--- src/rtl/bank_conflict_scheduler.sv ---
// bank_conflict_scheduler: per-bank round-robin arbitration of four
// word-interleaved requesters onto four single-ported banks, with a
// fixed-latency return pipeline per port and a saturating conflict counter.
module bank_conflict_scheduler #(
  parameter int ADDRW = 16,
  parameter int WL    = 32,
  parameter int LAT   = 2,
  parameter int CNTW  = 16
) (
  input  logic             clk,
  input  logic             rst,
  input  logic             ena,
  input  logic [3:0]       req_valid,
  input  logic [ADDRW-1:0] req_addr0,
  input  logic [ADDRW-1:0] req_addr1,
  input  logic [ADDRW-1:0] req_addr2,
  input  logic [ADDRW-1:0] req_addr3,
  output logic [3:0]       req_ready,
  output logic [3:0]       bank_en,
  output logic [ADDRW-3:0] bank_addr0,
  output logic [ADDRW-3:0] bank_addr1,
  output logic [ADDRW-3:0] bank_addr2,
  output logic [ADDRW-3:0] bank_addr3,
  input  logic [WL-1:0]    q0,
  input  logic [WL-1:0]    q1,
  input  logic [WL-1:0]    q2,
  input  logic [WL-1:0]    q3,
  output logic [3:0]       rsp_valid,
  output logic [WL-1:0]    rsp_data0,
  output logic [WL-1:0]    rsp_data1,
  output logic [WL-1:0]    rsp_data2,
  output logic [WL-1:0]    rsp_data3,
  output logic [CNTW-1:0]  conflict_cnt
);

  localparam int RW = ADDRW - 2;

  logic [ADDRW-1:0] addr_s [4];
  logic [WL-1:0]    q_s    [4];
  logic [1:0]       ptr_q  [4];
  logic [1:0]       ptr_d  [4];
  logic [3:0]       win_vld_s;
  logic [1:0]       win_s  [4];
  logic [1:0]       idx_s;
  logic             qual_s;
  logic [RW-1:0]    baddr_s [4];
  logic [WL-1:0]    rdata_s [4];
  logic [3:0]       vld_q  [LAT];
  logic [1:0]       bank_q [LAT][4];
  logic [CNTW-1:0]  cnt_q;
  logic [CNTW-1:0]  cnt_d;

  // Grants only exist while the block is enabled and out of reset.
  assign qual_s = ena & ~rst;

  // Gather the per-port/per-bank buses into arrays for indexed access.
  always_comb begin
    addr_s[0] = req_addr0;
    addr_s[1] = req_addr1;
    addr_s[2] = req_addr2;
    addr_s[3] = req_addr3;
    q_s[0]    = q0;
    q_s[1]    = q1;
    q_s[2]    = q2;
    q_s[3]    = q3;
  end

  // Per-bank winner search: first candidate at or after the bank pointer.
  always_comb begin
    win_vld_s = 4'b0000;
    idx_s     = 2'd0;
    for (int b = 0; b < 4; b++) begin
      win_s[b] = 2'd0;
      for (int k = 0; k < 4; k++) begin
        idx_s = ptr_q[b] + 2'(k);
        if (!win_vld_s[b] && req_valid[idx_s] && (addr_s[idx_s][1:0] == 2'(b))) begin
          win_vld_s[b] = 1'b1;
          win_s[b]     = idx_s;
        end else begin
          win_vld_s[b] = win_vld_s[b];
        end
      end
    end
  end

  // Qualified grants, bank enables/addresses and next pointer values.
  always_comb begin
    req_ready = 4'b0000;
    bank_en   = 4'b0000;
    for (int b = 0; b < 4; b++) begin
      baddr_s[b] = '0;
      ptr_d[b]   = ptr_q[b];
      if (qual_s && win_vld_s[b]) begin
        bank_en[b]          = 1'b1;
        req_ready[win_s[b]] = 1'b1;
        baddr_s[b]          = addr_s[win_s[b]][ADDRW-1:2];
        ptr_d[b]            = win_s[b] + 2'd1;
      end else begin
        ptr_d[b] = ptr_q[b];
      end
    end
  end

  assign bank_addr0 = baddr_s[0];
  assign bank_addr1 = baddr_s[1];
  assign bank_addr2 = baddr_s[2];
  assign bank_addr3 = baddr_s[3];

  // Conflict counter next state: count denied cycles, stick at all-ones.
  always_comb begin
    cnt_d = cnt_q;
    if (ena && ((req_valid & ~req_ready) != 4'b0000) && (cnt_q != {CNTW{1'b1}})) begin
      cnt_d = cnt_q + {{(CNTW-1){1'b0}}, 1'b1};
    end else begin
      cnt_d = cnt_q;
    end
  end

  // Round-robin pointers and conflict counter, advancing only when enabled.
  always_ff @(posedge clk or posedge rst) begin
    if (rst) begin
      for (int b = 0; b < 4; b++) ptr_q[b] <= 2'd0;
      cnt_q <= '0;
    end else if (ena) begin
      for (int b = 0; b < 4; b++) ptr_q[b] <= ptr_d[b];
      cnt_q <= cnt_d;
    end else begin
      cnt_q <= cnt_q;
    end
  end

  // Return pipeline: remembers which bank each grant went to for LAT cycles.
  always_ff @(posedge clk or posedge rst) begin
    if (rst) begin
      for (int s = 0; s < LAT; s++) begin
        vld_q[s] <= 4'b0000;
        for (int p = 0; p < 4; p++) bank_q[s][p] <= 2'd0;
      end
    end else if (ena) begin
      vld_q[0] <= req_ready;
      for (int p = 0; p < 4; p++) bank_q[0][p] <= addr_s[p][1:0];
      for (int s = 1; s < LAT; s++) begin
        vld_q[s] <= vld_q[s-1];
        for (int p = 0; p < 4; p++) bank_q[s][p] <= bank_q[s-1][p];
      end
    end else begin
      vld_q[0] <= vld_q[0];
    end
  end

  // Response data steering: each port reads the bank its tail entry names.
  always_comb begin
    for (int p = 0; p < 4; p++) rdata_s[p] = q_s[bank_q[LAT-1][p]];
  end

  assign rsp_valid    = {4{ena}} & vld_q[LAT-1];
  assign rsp_data0    = rdata_s[0];
  assign rsp_data1    = rdata_s[1];
  assign rsp_data2    = rdata_s[2];
  assign rsp_data3    = rdata_s[3];
  assign conflict_cnt = cnt_q;

endmodule

--- config.mk ---
export PLATFORM = ihp-sg13g2
export DESIGN_NAME = bank_conflict_scheduler
export DESIGN_NICKNAME = d
export VERILOG_FILES = /design/src/rtl/bank_conflict_scheduler.sv
export SDC_FILE = /design/constraint.sdc
export NUM_CORES = 1
export LEC_CHECK = 0
export ABC_CLOCK_PERIOD_IN_PS = 2900
export BUFFER_PORTS_ARGS = -buffer_cell sg13g2_buf_2
export CAP_MARGIN = 20
export CORE_MARGIN = 24
export CORE_UTILIZATION = 51
export DETAILED_ROUTE_END_ITERATION = 10
export HOLD_SLACK_MARGIN = 0.06
export PLACE_DENSITY = 0.92
export SLEW_MARGIN = 10
export SYNTH_ARGS = -nofsm -noshare
export SYNTH_HDL_FRONTEND = slang
export SYNTH_SLANG_ARGS = --single-unit
--- constraint.sdc ---
create_clock -name clk -period 2.9 [get_ports clk]
set_input_delay 0.29 -clock clk [delete_from_list [all_inputs] [get_ports clk]]
set_output_delay 0.29 -clock clk [all_outputs]
set_load 0.02 [all_outputs]
==> results of run 1 <==
sequential cells by signal, summed over array words and instances, names as in the netlist:
name          flops
ptr_q             8
conflict_cnt     16
vld_q             8
bank_q           16
worst max-delay path: cells and delay by family:
| family | cells | cell delay [ps] |
|---|---|---|
| AND/OR/NAND/NOR | 3 | 310 |
| AO/OA/AOI/OAI | 1 | 190 |
| multiplexers | 1 | 330 |
| buffers and inverters | 4 | 980 |
worst max-delay path by stage:
| stage | start | endpoint | depth (start not counted) |
|---|---|---|---|
| 3_3_place_gp | req_addr2[1] | bank_addr3[9] | 9 |
| 5_1_grt | ptr_q[1]$_DFFE_PP0P_ | bank_addr3[8] | 8 |
| 2_1_floorplan | rst | conflict_cnt[2]$_DFFE_PP0P_ | 11 |
| 3_5_place_dp | req_addr2[1] | bank_addr3[8] | 9 |
| 4_1_cts | req_addr2[1] | bank_addr3[8] | 9 |
| 6_report | req_addr2[0] | bank_addr3[8] | 9 |
metrics by stage:
| stage | power (mW) | setup WS, ps | hold slack (ps) | utilization (%) | cell area (um^2) |
|---|---|---|---|---|---|
| 2_1_floorplan | 2.406 | 701.6 | 269.2 | - | 13650 |
| 3_3_place_gp | 3.009 | 587.7 | 284.3 | 66.01 | 17100 |
| 3_5_place_dp | 3.053 | 528.8 | 286.7 | 66.01 | 17100 |
| 4_1_cts | 3.443 | 527.6 | 295.4 | 66.83 | 17310 |
| 5_1_grt | 3.583 | 402.7 | 327.3 | 66.83 | 17310 |
| 6_report | 3.460 | 500.6 | 294.0 | 66.83 | 17310 |
where the power goes:
part	internal (mW)	switching (mW)	total [mW]
clock	0.228	0.156	0.384
sequential	1.02	0.0824	1.10
combinational	1.00	0.969	1.97
total	2.25	1.21	3.46
synth_stat cells (5+ instances only):
cell               n
sg13g2_mux4_1    156
sg13g2_and2_1     43
sg13g2_o21ai_1    48
sg13g2_a21o_1     17
sg13g2_nor3_1      5
sg13g2_a21oi_1    10
sg13g2_nand3b_1   18
sg13g2_buf_4       6
sg13g2_and3_1      6
sg13g2_a22oi_1    37
sg13g2_buf_8      10
sg13g2_nor2_1     50
sg13g2_inv_1      50
sg13g2_nor2b_1     6
sg13g2_nand4_1    13
sg13g2_buf_2      17
sg13g2_nand3_1    22
sg13g2_a221oi_1   36
sg13g2_dfrbpq_1   48
sg13g2_mux2_1     24
sg13g2_nand2_1    26
sg13g2_buf_1      56
cell families (layout without fill, tap and decap cells):
family	Yosys count	count (layout)	share of synthesized area [%]
compound gates	152	152	12.64
flops	48	48	17.23
xor+xnor	3	3	0.3191
mux	180	180	46.75
buf+inv	142	562	8.909
simple gates	208	208	14.15
layout make-up:
| type | count | area (um^2) |
|---|---|---|
| multi-input cells | 543 | 10080 |
| fillers | 1161 | 8595 |
| repair buffers | 501 | 4385 |
| flip-flops and latches | 48 | 2351 |
| inverters | 52 | 286.7 |
| clock buffers | 9 | 212.3 |
routing by layer:
metal	global-route usage, %	vias to the layer above	part of all wire [%]
Metal1	-	3973	-
Metal2	31.61	4193	45
Metal3	22.43	414	49
Metal4	0.5179	12	5.2
Metal5	0.1008	-	0.31
==> results by group, run 1 <==
Status
  – Run status: finished, final reports clean

Clock network
  – Insertion delay to the later sink of the worst-skew pair: 170 ps
  – Clock tree from TritonCTS: built
  – Number of sinks handled by clock tree synthesis: 48
  – H-tree level count: 3
  – Post-CTS setup buffer count: 0
  – Clock buffers created by TritonCTS: 9
  – Post-CTS clock slew at the launch and capture registers of the worst setup and hold paths: 30 ps
  – Maximum clock insertion buffer count: 2
  – Number of buffers added to fix hold violations after cts: 0
  – Cell at the root of the clock tree: sg13g2_buf_8
  – PostCTS Resize Cnt: 0

Die
  – Initial cell density of the core: 52.67%
  – Core Area: 25910 um^2
  – Count of boundary I/O pins: 411
  – Overall die area: 44760 um^2
  – Chip height: 211.6 um
  – Row Count: 42
  – Die width: 211.6 um
  – Well tap count: 0

GRT
  – Wire length of the first global-routing pass: 67900 um
  – Vias in the first global route: 8231
  – Number of antenna violations at the first check in global routing: 0
  – Overall overflow remaining after global route: 0
  – GRT Overall Usage: 13.42%
  – Largest net degree at the start of global routing: 9

Setup path
  – Critical path's slowest cell: sg13g2_buf_1
  – Worst-path fanout max: 8
  – Reg-to-reg critical path endpoint: conflict_cnt[13]$_DFFE_PP0P_
  – Crit Path Category: in -> out
  – Crit-path max cell delay: 430 ps
  – Worst endpoint required time: 2610 ps
  – Launch instance of the worst register-to-register path: ptr_q[7]$_DFFE_PP0P_
  – Ordered list of cells on the worst path: buf_2, and3_1, nand3_1, a22oi_1, buf_1, buf_1, mux4_1, and2_1, buf_2
  – Number of cell instances on the worst register-to-register path: 11
  – Endpoint kind of the worst setup timing path: primary output
  – Worst-case register-to-register setup slack: 770 ps
  – Startpoint class of the critical path: primary input
  – Crit path arrival time: 2110 ps

Timing
  – Final worst path period need: 2399 ps
  – Worst Skew: 3.079 ps
  – Max-slew violations: 0
  – Worst rel slew slack: 82.95%
  – Worst-Margin Slew: 427.5 ps
  – Setup violation total in the final timing report: 0
  – Final count of hold timing violations: 0
  – Number of max-fanout violations in the final report: 0
  – Share of the clock period used by the worst path after layout: 82.74%
  – Total Neg Setup Slack: 0 ps
  – Setup repair after global routing missed its margin: false
  – FMAX: 416.8 MHz

Placement
  – Final weighted congestion in routability-driven placement: 0.6992
  – Placed wire-length estimate after detailed placement: 41180 um
  – Port Buffers: 410
  – Total placed cells including tap cells: 1144

Logic synthesis
  – Fraction of the yosys area taken by sequential cells: 17.23%
  – Most instantiated flip-flop cell in the synthesis netlist: sg13g2_dfrbpq_1
  – Syn Std Cell Area: 13650 um^2
  – Leading post-synthesis cells by cell area: sg13g2_mux4_1 44%, sg13g2_dfrbpq_1 17%, sg13g2_a221oi_1 3.8%, sg13g2_mux2_1 3.2%, sg13g2_o21ai_1 3.2%
  – Area fraction of the dominant cell type after synthesis: 43.56%
  – Avg Synthesized Cell Area: 18.62 um^2
  – Biggest area consumer among synthesized cells: sg13g2_mux4_1
  – Syn nets: 932
  – Total of flip-flops plus latches after synthesis: 48
  – Warnings from Yosys: 1
  – Number of standard cells after synthesis: 733
  – Count of cell types in the netlist: 38

Min path
  – Worst Hold End: vld_q[4]$_DFFE_PP0P_
  – Launch point of the worst hold path: vld_q[4]$_DFFE_PP0P_
  – Worst Hold Path Cells: 2
  – Path category of the worst min-delay check: reg -> reg

Layout
  – Non-filler instance count after layout: 1153
  – Most common library cell in the layout ignoring fill and taps: sg13g2_buf_2
  – Layout area overhead: 26.88%
  – Share of post-route cells with drive strength above 1: 37.81%
  – Post-layout net count: 1354
  – Total inserted antenna cells: 0
  – Highest-count cells in the layout ignoring fill and taps: 413 x sg13g2_buf_2, 156 x sg13g2_mux4_1, 88 x sg13g2_buf_1

Run
  – Max-capacitance violation count: 0

Drt
  – Total DRC errors in the routed layout: 0
  – Routed length on Metal4: 2486 um
  – Number of detailed-route iterations in the first pass: 5
  – Vias: 8592
  – DR iter-0 viols: 687
  – Detailed-route vias per instance: 7.452
  – Final antenna-violating net count: 0
  – Final routed wirelength across all metal layers: 47830 um
  – WL Metal3: 23440 um
  – Routed WL per cell: 41.48 um
  – Post-route Metal2 wirelength: 21750 um

Pwr
  – Worst IR drop on VDD: 1.782 mV
  – Power density relative to cell area: 199.8 nW/um^2
  – Cell leakage power: 679.8 nW
Power figures use the tool's default switching activity.
==> run 2, diff against run 1 <==
--- a/config.mk
+++ b/config.mk
@@ -5,14 +5,14 @@
 export SDC_FILE = /design/constraint.sdc
 export NUM_CORES = 1
 export LEC_CHECK = 0
-export ABC_CLOCK_PERIOD_IN_PS = 2900
+export ABC_CLOCK_PERIOD_IN_PS = 1960
 export BUFFER_PORTS_ARGS = -buffer_cell sg13g2_buf_2
 export CAP_MARGIN = 20
 export CORE_MARGIN = 24
-export CORE_UTILIZATION = 51
+export CORE_UTILIZATION = 46
 export DETAILED_ROUTE_END_ITERATION = 10
 export HOLD_SLACK_MARGIN = 0.06
-export PLACE_DENSITY = 0.92
+export PLACE_DENSITY = 0.88
 export SLEW_MARGIN = 10
 export SYNTH_ARGS = -nofsm -noshare
 export SYNTH_HDL_FRONTEND = slang
==> constraint.sdc (replaced) <==
create_clock -name clk -period 1.96 [get_ports clk]
set_input_delay 0.196 -clock clk [delete_from_list [all_inputs] [get_ports clk]]
set_output_delay 0.196 -clock clk [all_outputs]
set_load 0.02 [all_outputs]
==> run 2 against run 1 <==
  * Core utilization is 5.1 points lower
  * Sequential power is 48% higher
  * Die area is 8.4% higher
  * Register-to-register slack worse by 620 ps
  * Sequential share of layout area is 0.26 points lower
  * Cell count is 2.2% higher
  * Clock power is 50% higher
  * Critical path type is now reg -> out
  * Largest power group unchanged
  * Highest routed layer unchanged
==> results by group, run 2 (synthesis gave the netlist of run 1 again) <==
Status
  – Run status: finished, final reports clean

Setup path
  – Logic depth of the worst path, buffers included: 8 (-1)
  – Critical path startpoint: ptr_q[1]$_DFFE_PP0P_
  – Endpoint kind of the worst setup timing path: primary output
  – Crit Path Category: reg -> out
  – Ordered list of cells on the worst path: nand4_1, nand3_1, a22oi_1, buf_8, buf_4, mux4_1, and2_1, buf_2
  – Worst endpoint required time: 1760 ps (-850 ps)
  – Buf+Inv Stages, Crit Path: 3 (-1)
  – Crit path arrival time: 1710 ps (-400 ps)
  – Crit-path max cell delay: 290 ps (-140 ps)
  – Worst-case register-to-register setup slack: 150 ps (-620 ps)
  – Critical path's slowest cell: sg13g2_mux4_1
  – Startpoint class of the critical path: flop
  – Critical path's top delay family: buffers and inverters
  – Number of cell instances on the worst register-to-register path: 10 (-1)
  – Reg-to-reg critical path endpoint: conflict_cnt[10]$_DFFE_PP0P_
  – Worst-path fanout max: 8 (unchanged)
  – Launch instance of the worst register-to-register path: ptr_q[1]$_DFFE_PP0P_

Min path
  – Path category of the worst min-delay check: in -> async

Die
  – Initial cell density of the core: 47.75% (-4.9 points)
  – Well tap count: 0 (unchanged)
  – Overall die area: 48500 um^2 (+8.4%)
  – Row Count: 44 (+4.8%)
  – Core Area: 28580 um^2 (+10%)
  – Chip height: 220.2 um (+4.1%)
  – Die width: 220.2 um (+4.1%)
  – Count of boundary I/O pins: 411 (unchanged)

Timing
  – Number of max-fanout violations in the final report: 0 (unchanged)
  – Total Neg Setup Slack: 0 ps (unchanged)
  – Max-slew violations: 0 (unchanged)
  – Share of the clock period used by the worst path after layout: 97.31%
  – Final count of hold timing violations: 0 (unchanged)
  – Worst rel slew slack: 83.04% (+0.085 points)
  – Worst Skew: 3.112 ps (+0.03232 ps)
  – Worst-Margin Slew: 425.3 ps (-2.135 ps)
  – Setup repair after global routing missed its margin: false
  – Final worst path period need: 1907 ps
  – Setup violation total in the final timing report: 0 (unchanged)
  – FMAX: 524.3 MHz

Pwr
  – Worst IR drop on VDD: 6.102 mV (+240%)
  – Final Power: 5.183 mW (+50%)
  – Cell leakage power: 824.9 nW (+21%)
  – Power density relative to cell area: 293.7 nW/um^2 (+47%)

Layout
  – Non-filler instance count after layout: 1178 (+2.2%)
  – Post-layout net count: 1379 (+1.8%)
  – Total inserted antenna cells: 0 (unchanged)
  – Number of fillers in the final layout: 1406 (+21%)
  – Share of post-route cells with drive strength above 1: 38.46% (+0.64 points)
  – Layout area overhead: 29.32%
  – Layout Cell Area excl Fill: 17650 um^2 (+1.9%)
  – Final core area utilization: 61.74% (-5.1 points)
  – Most common library cell in the layout ignoring fill and taps: sg13g2_buf_2
  – Highest-count cells in the layout ignoring fill and taps: 417 x sg13g2_buf_2, 156 x sg13g2_mux4_1, 97 x sg13g2_buf_1

Drt
  – Vias: 8655 (+0.73%)
  – Number of detailed-route iterations in the first pass: 6 (+1)
  – DR iter-0 viols: 862 (+25%)
  – Post-route Metal2 wirelength: 22820 um (+4.9%)
  – Routed length on Metal4: 2660 um (+7.0%)
  – Top layer in use: Metal5
  – Final antenna-violating net count: 0 (unchanged)
  – WL Metal3: 23840 um (+1.7%)
  – Final routed wirelength across all metal layers: 49380 um (+3.2%)
  – Routed WL per cell: 41.92 um (+1.0%)
  – Total DRC errors in the routed layout: 0 (unchanged)
  – Detailed-route vias per instance: 7.347 (-1.4%)

Clock network
  – Post-CTS clock slew at the launch and capture registers of the worst setup and hold paths: 30 ps (about the same)
  – Cell at the root of the clock tree: sg13g2_buf_8
  – Clock tree from TritonCTS: built
  – Insertion delay to the later sink of the worst-skew pair: 170 ps (about the same)
  – Maximum clock insertion buffer count: 2 (unchanged)
  – H-tree level count: 3 (unchanged)
  – Number of sinks handled by clock tree synthesis: 48 (unchanged)
  – Number of buffers added to fix hold violations after cts: 0 (unchanged)
  – Clock buffers created by TritonCTS: 9 (unchanged)

GRT
  – GRT Overall Usage: 12.70% (-0.73 points)
  – Wire length of the first global-routing pass: 68880 um (+1.5%)
  – Largest net degree at the start of global routing: 9 (unchanged)
  – Overall overflow remaining after global route: 0 (unchanged)
  – Vias in the first global route: 8322 (+1.1%)
  – Number of antenna violations at the first check in global routing: 0 (unchanged)

Placement
  – Port Buffers: 410 (unchanged)
  – Final weighted congestion in routability-driven placement: 0.7169 (+2.5%)
  – Placed wire-length estimate after detailed placement: 42630 um (+3.5%)
  – Placed inst area: 17390 um^2 (+1.7%)
  – Total placed cells including tap cells: 1167 (+2.0%)

Run
  – Max-capacitance violation count: 0 (unchanged)
==> run 2: cell type report <==
| class | count | area [um^2] | share of cell area, % |
|---|---|---|---|
| sequential | 48 | 2351 | 13.33 |
| inverter | 52 | 288.5 | 1.635 |
| clock buffer | 9 | 212.3 | 1.203 |
| multi-input combinational | 543 | 10080 | 57.11 |
| timing repair buffer | 526 | 4716 | 26.72 |
==> run 2: how the worst max path moves through the flow <==
stage                                       end
floorplan           conflict_cnt[2]$_DFFE_PP0P_
global placement    conflict_cnt[0]$_DFFE_PP0P_
detailed placement  conflict_cnt[0]$_DFFE_PP0P_
CTS                               bank_addr3[1]
global route                      bank_addr3[1]
finish                            bank_addr3[1]
==> run 2: repair_timing <==
action / in CTS / in global routing
resized for setup: 1 / 2
endpoints found under the setup margin: 8 / 15
pin swaps: 0 / 0
setup buffers: 0 / 2
==> run 2: through the flow <==
stage	hold WS, ps	setup slack (ps)
after floorplan	269.2	260.2
after global placement	279.6	35.48
after detailed placement	287.4	-22.36
after CTS	245.5	1.828
after global routing	242.1	6.208
final	256.2	52.69
==> run 2: per-layer routing <==
layer   vias up  track usage, %
Metal1     4018               -
Metal2     4180           31.14
Metal3      449           20.56
Metal4        8          0.2185
Metal5        -               0
==> run 2: power by group <==
part           internal, mW  switching [mW]  total (mW)
Sequential             1.51           0.118        1.63
Clock                 0.337           0.237       0.575
Combinational          1.52            1.46        2.98
Total                  3.36            1.82        5.18
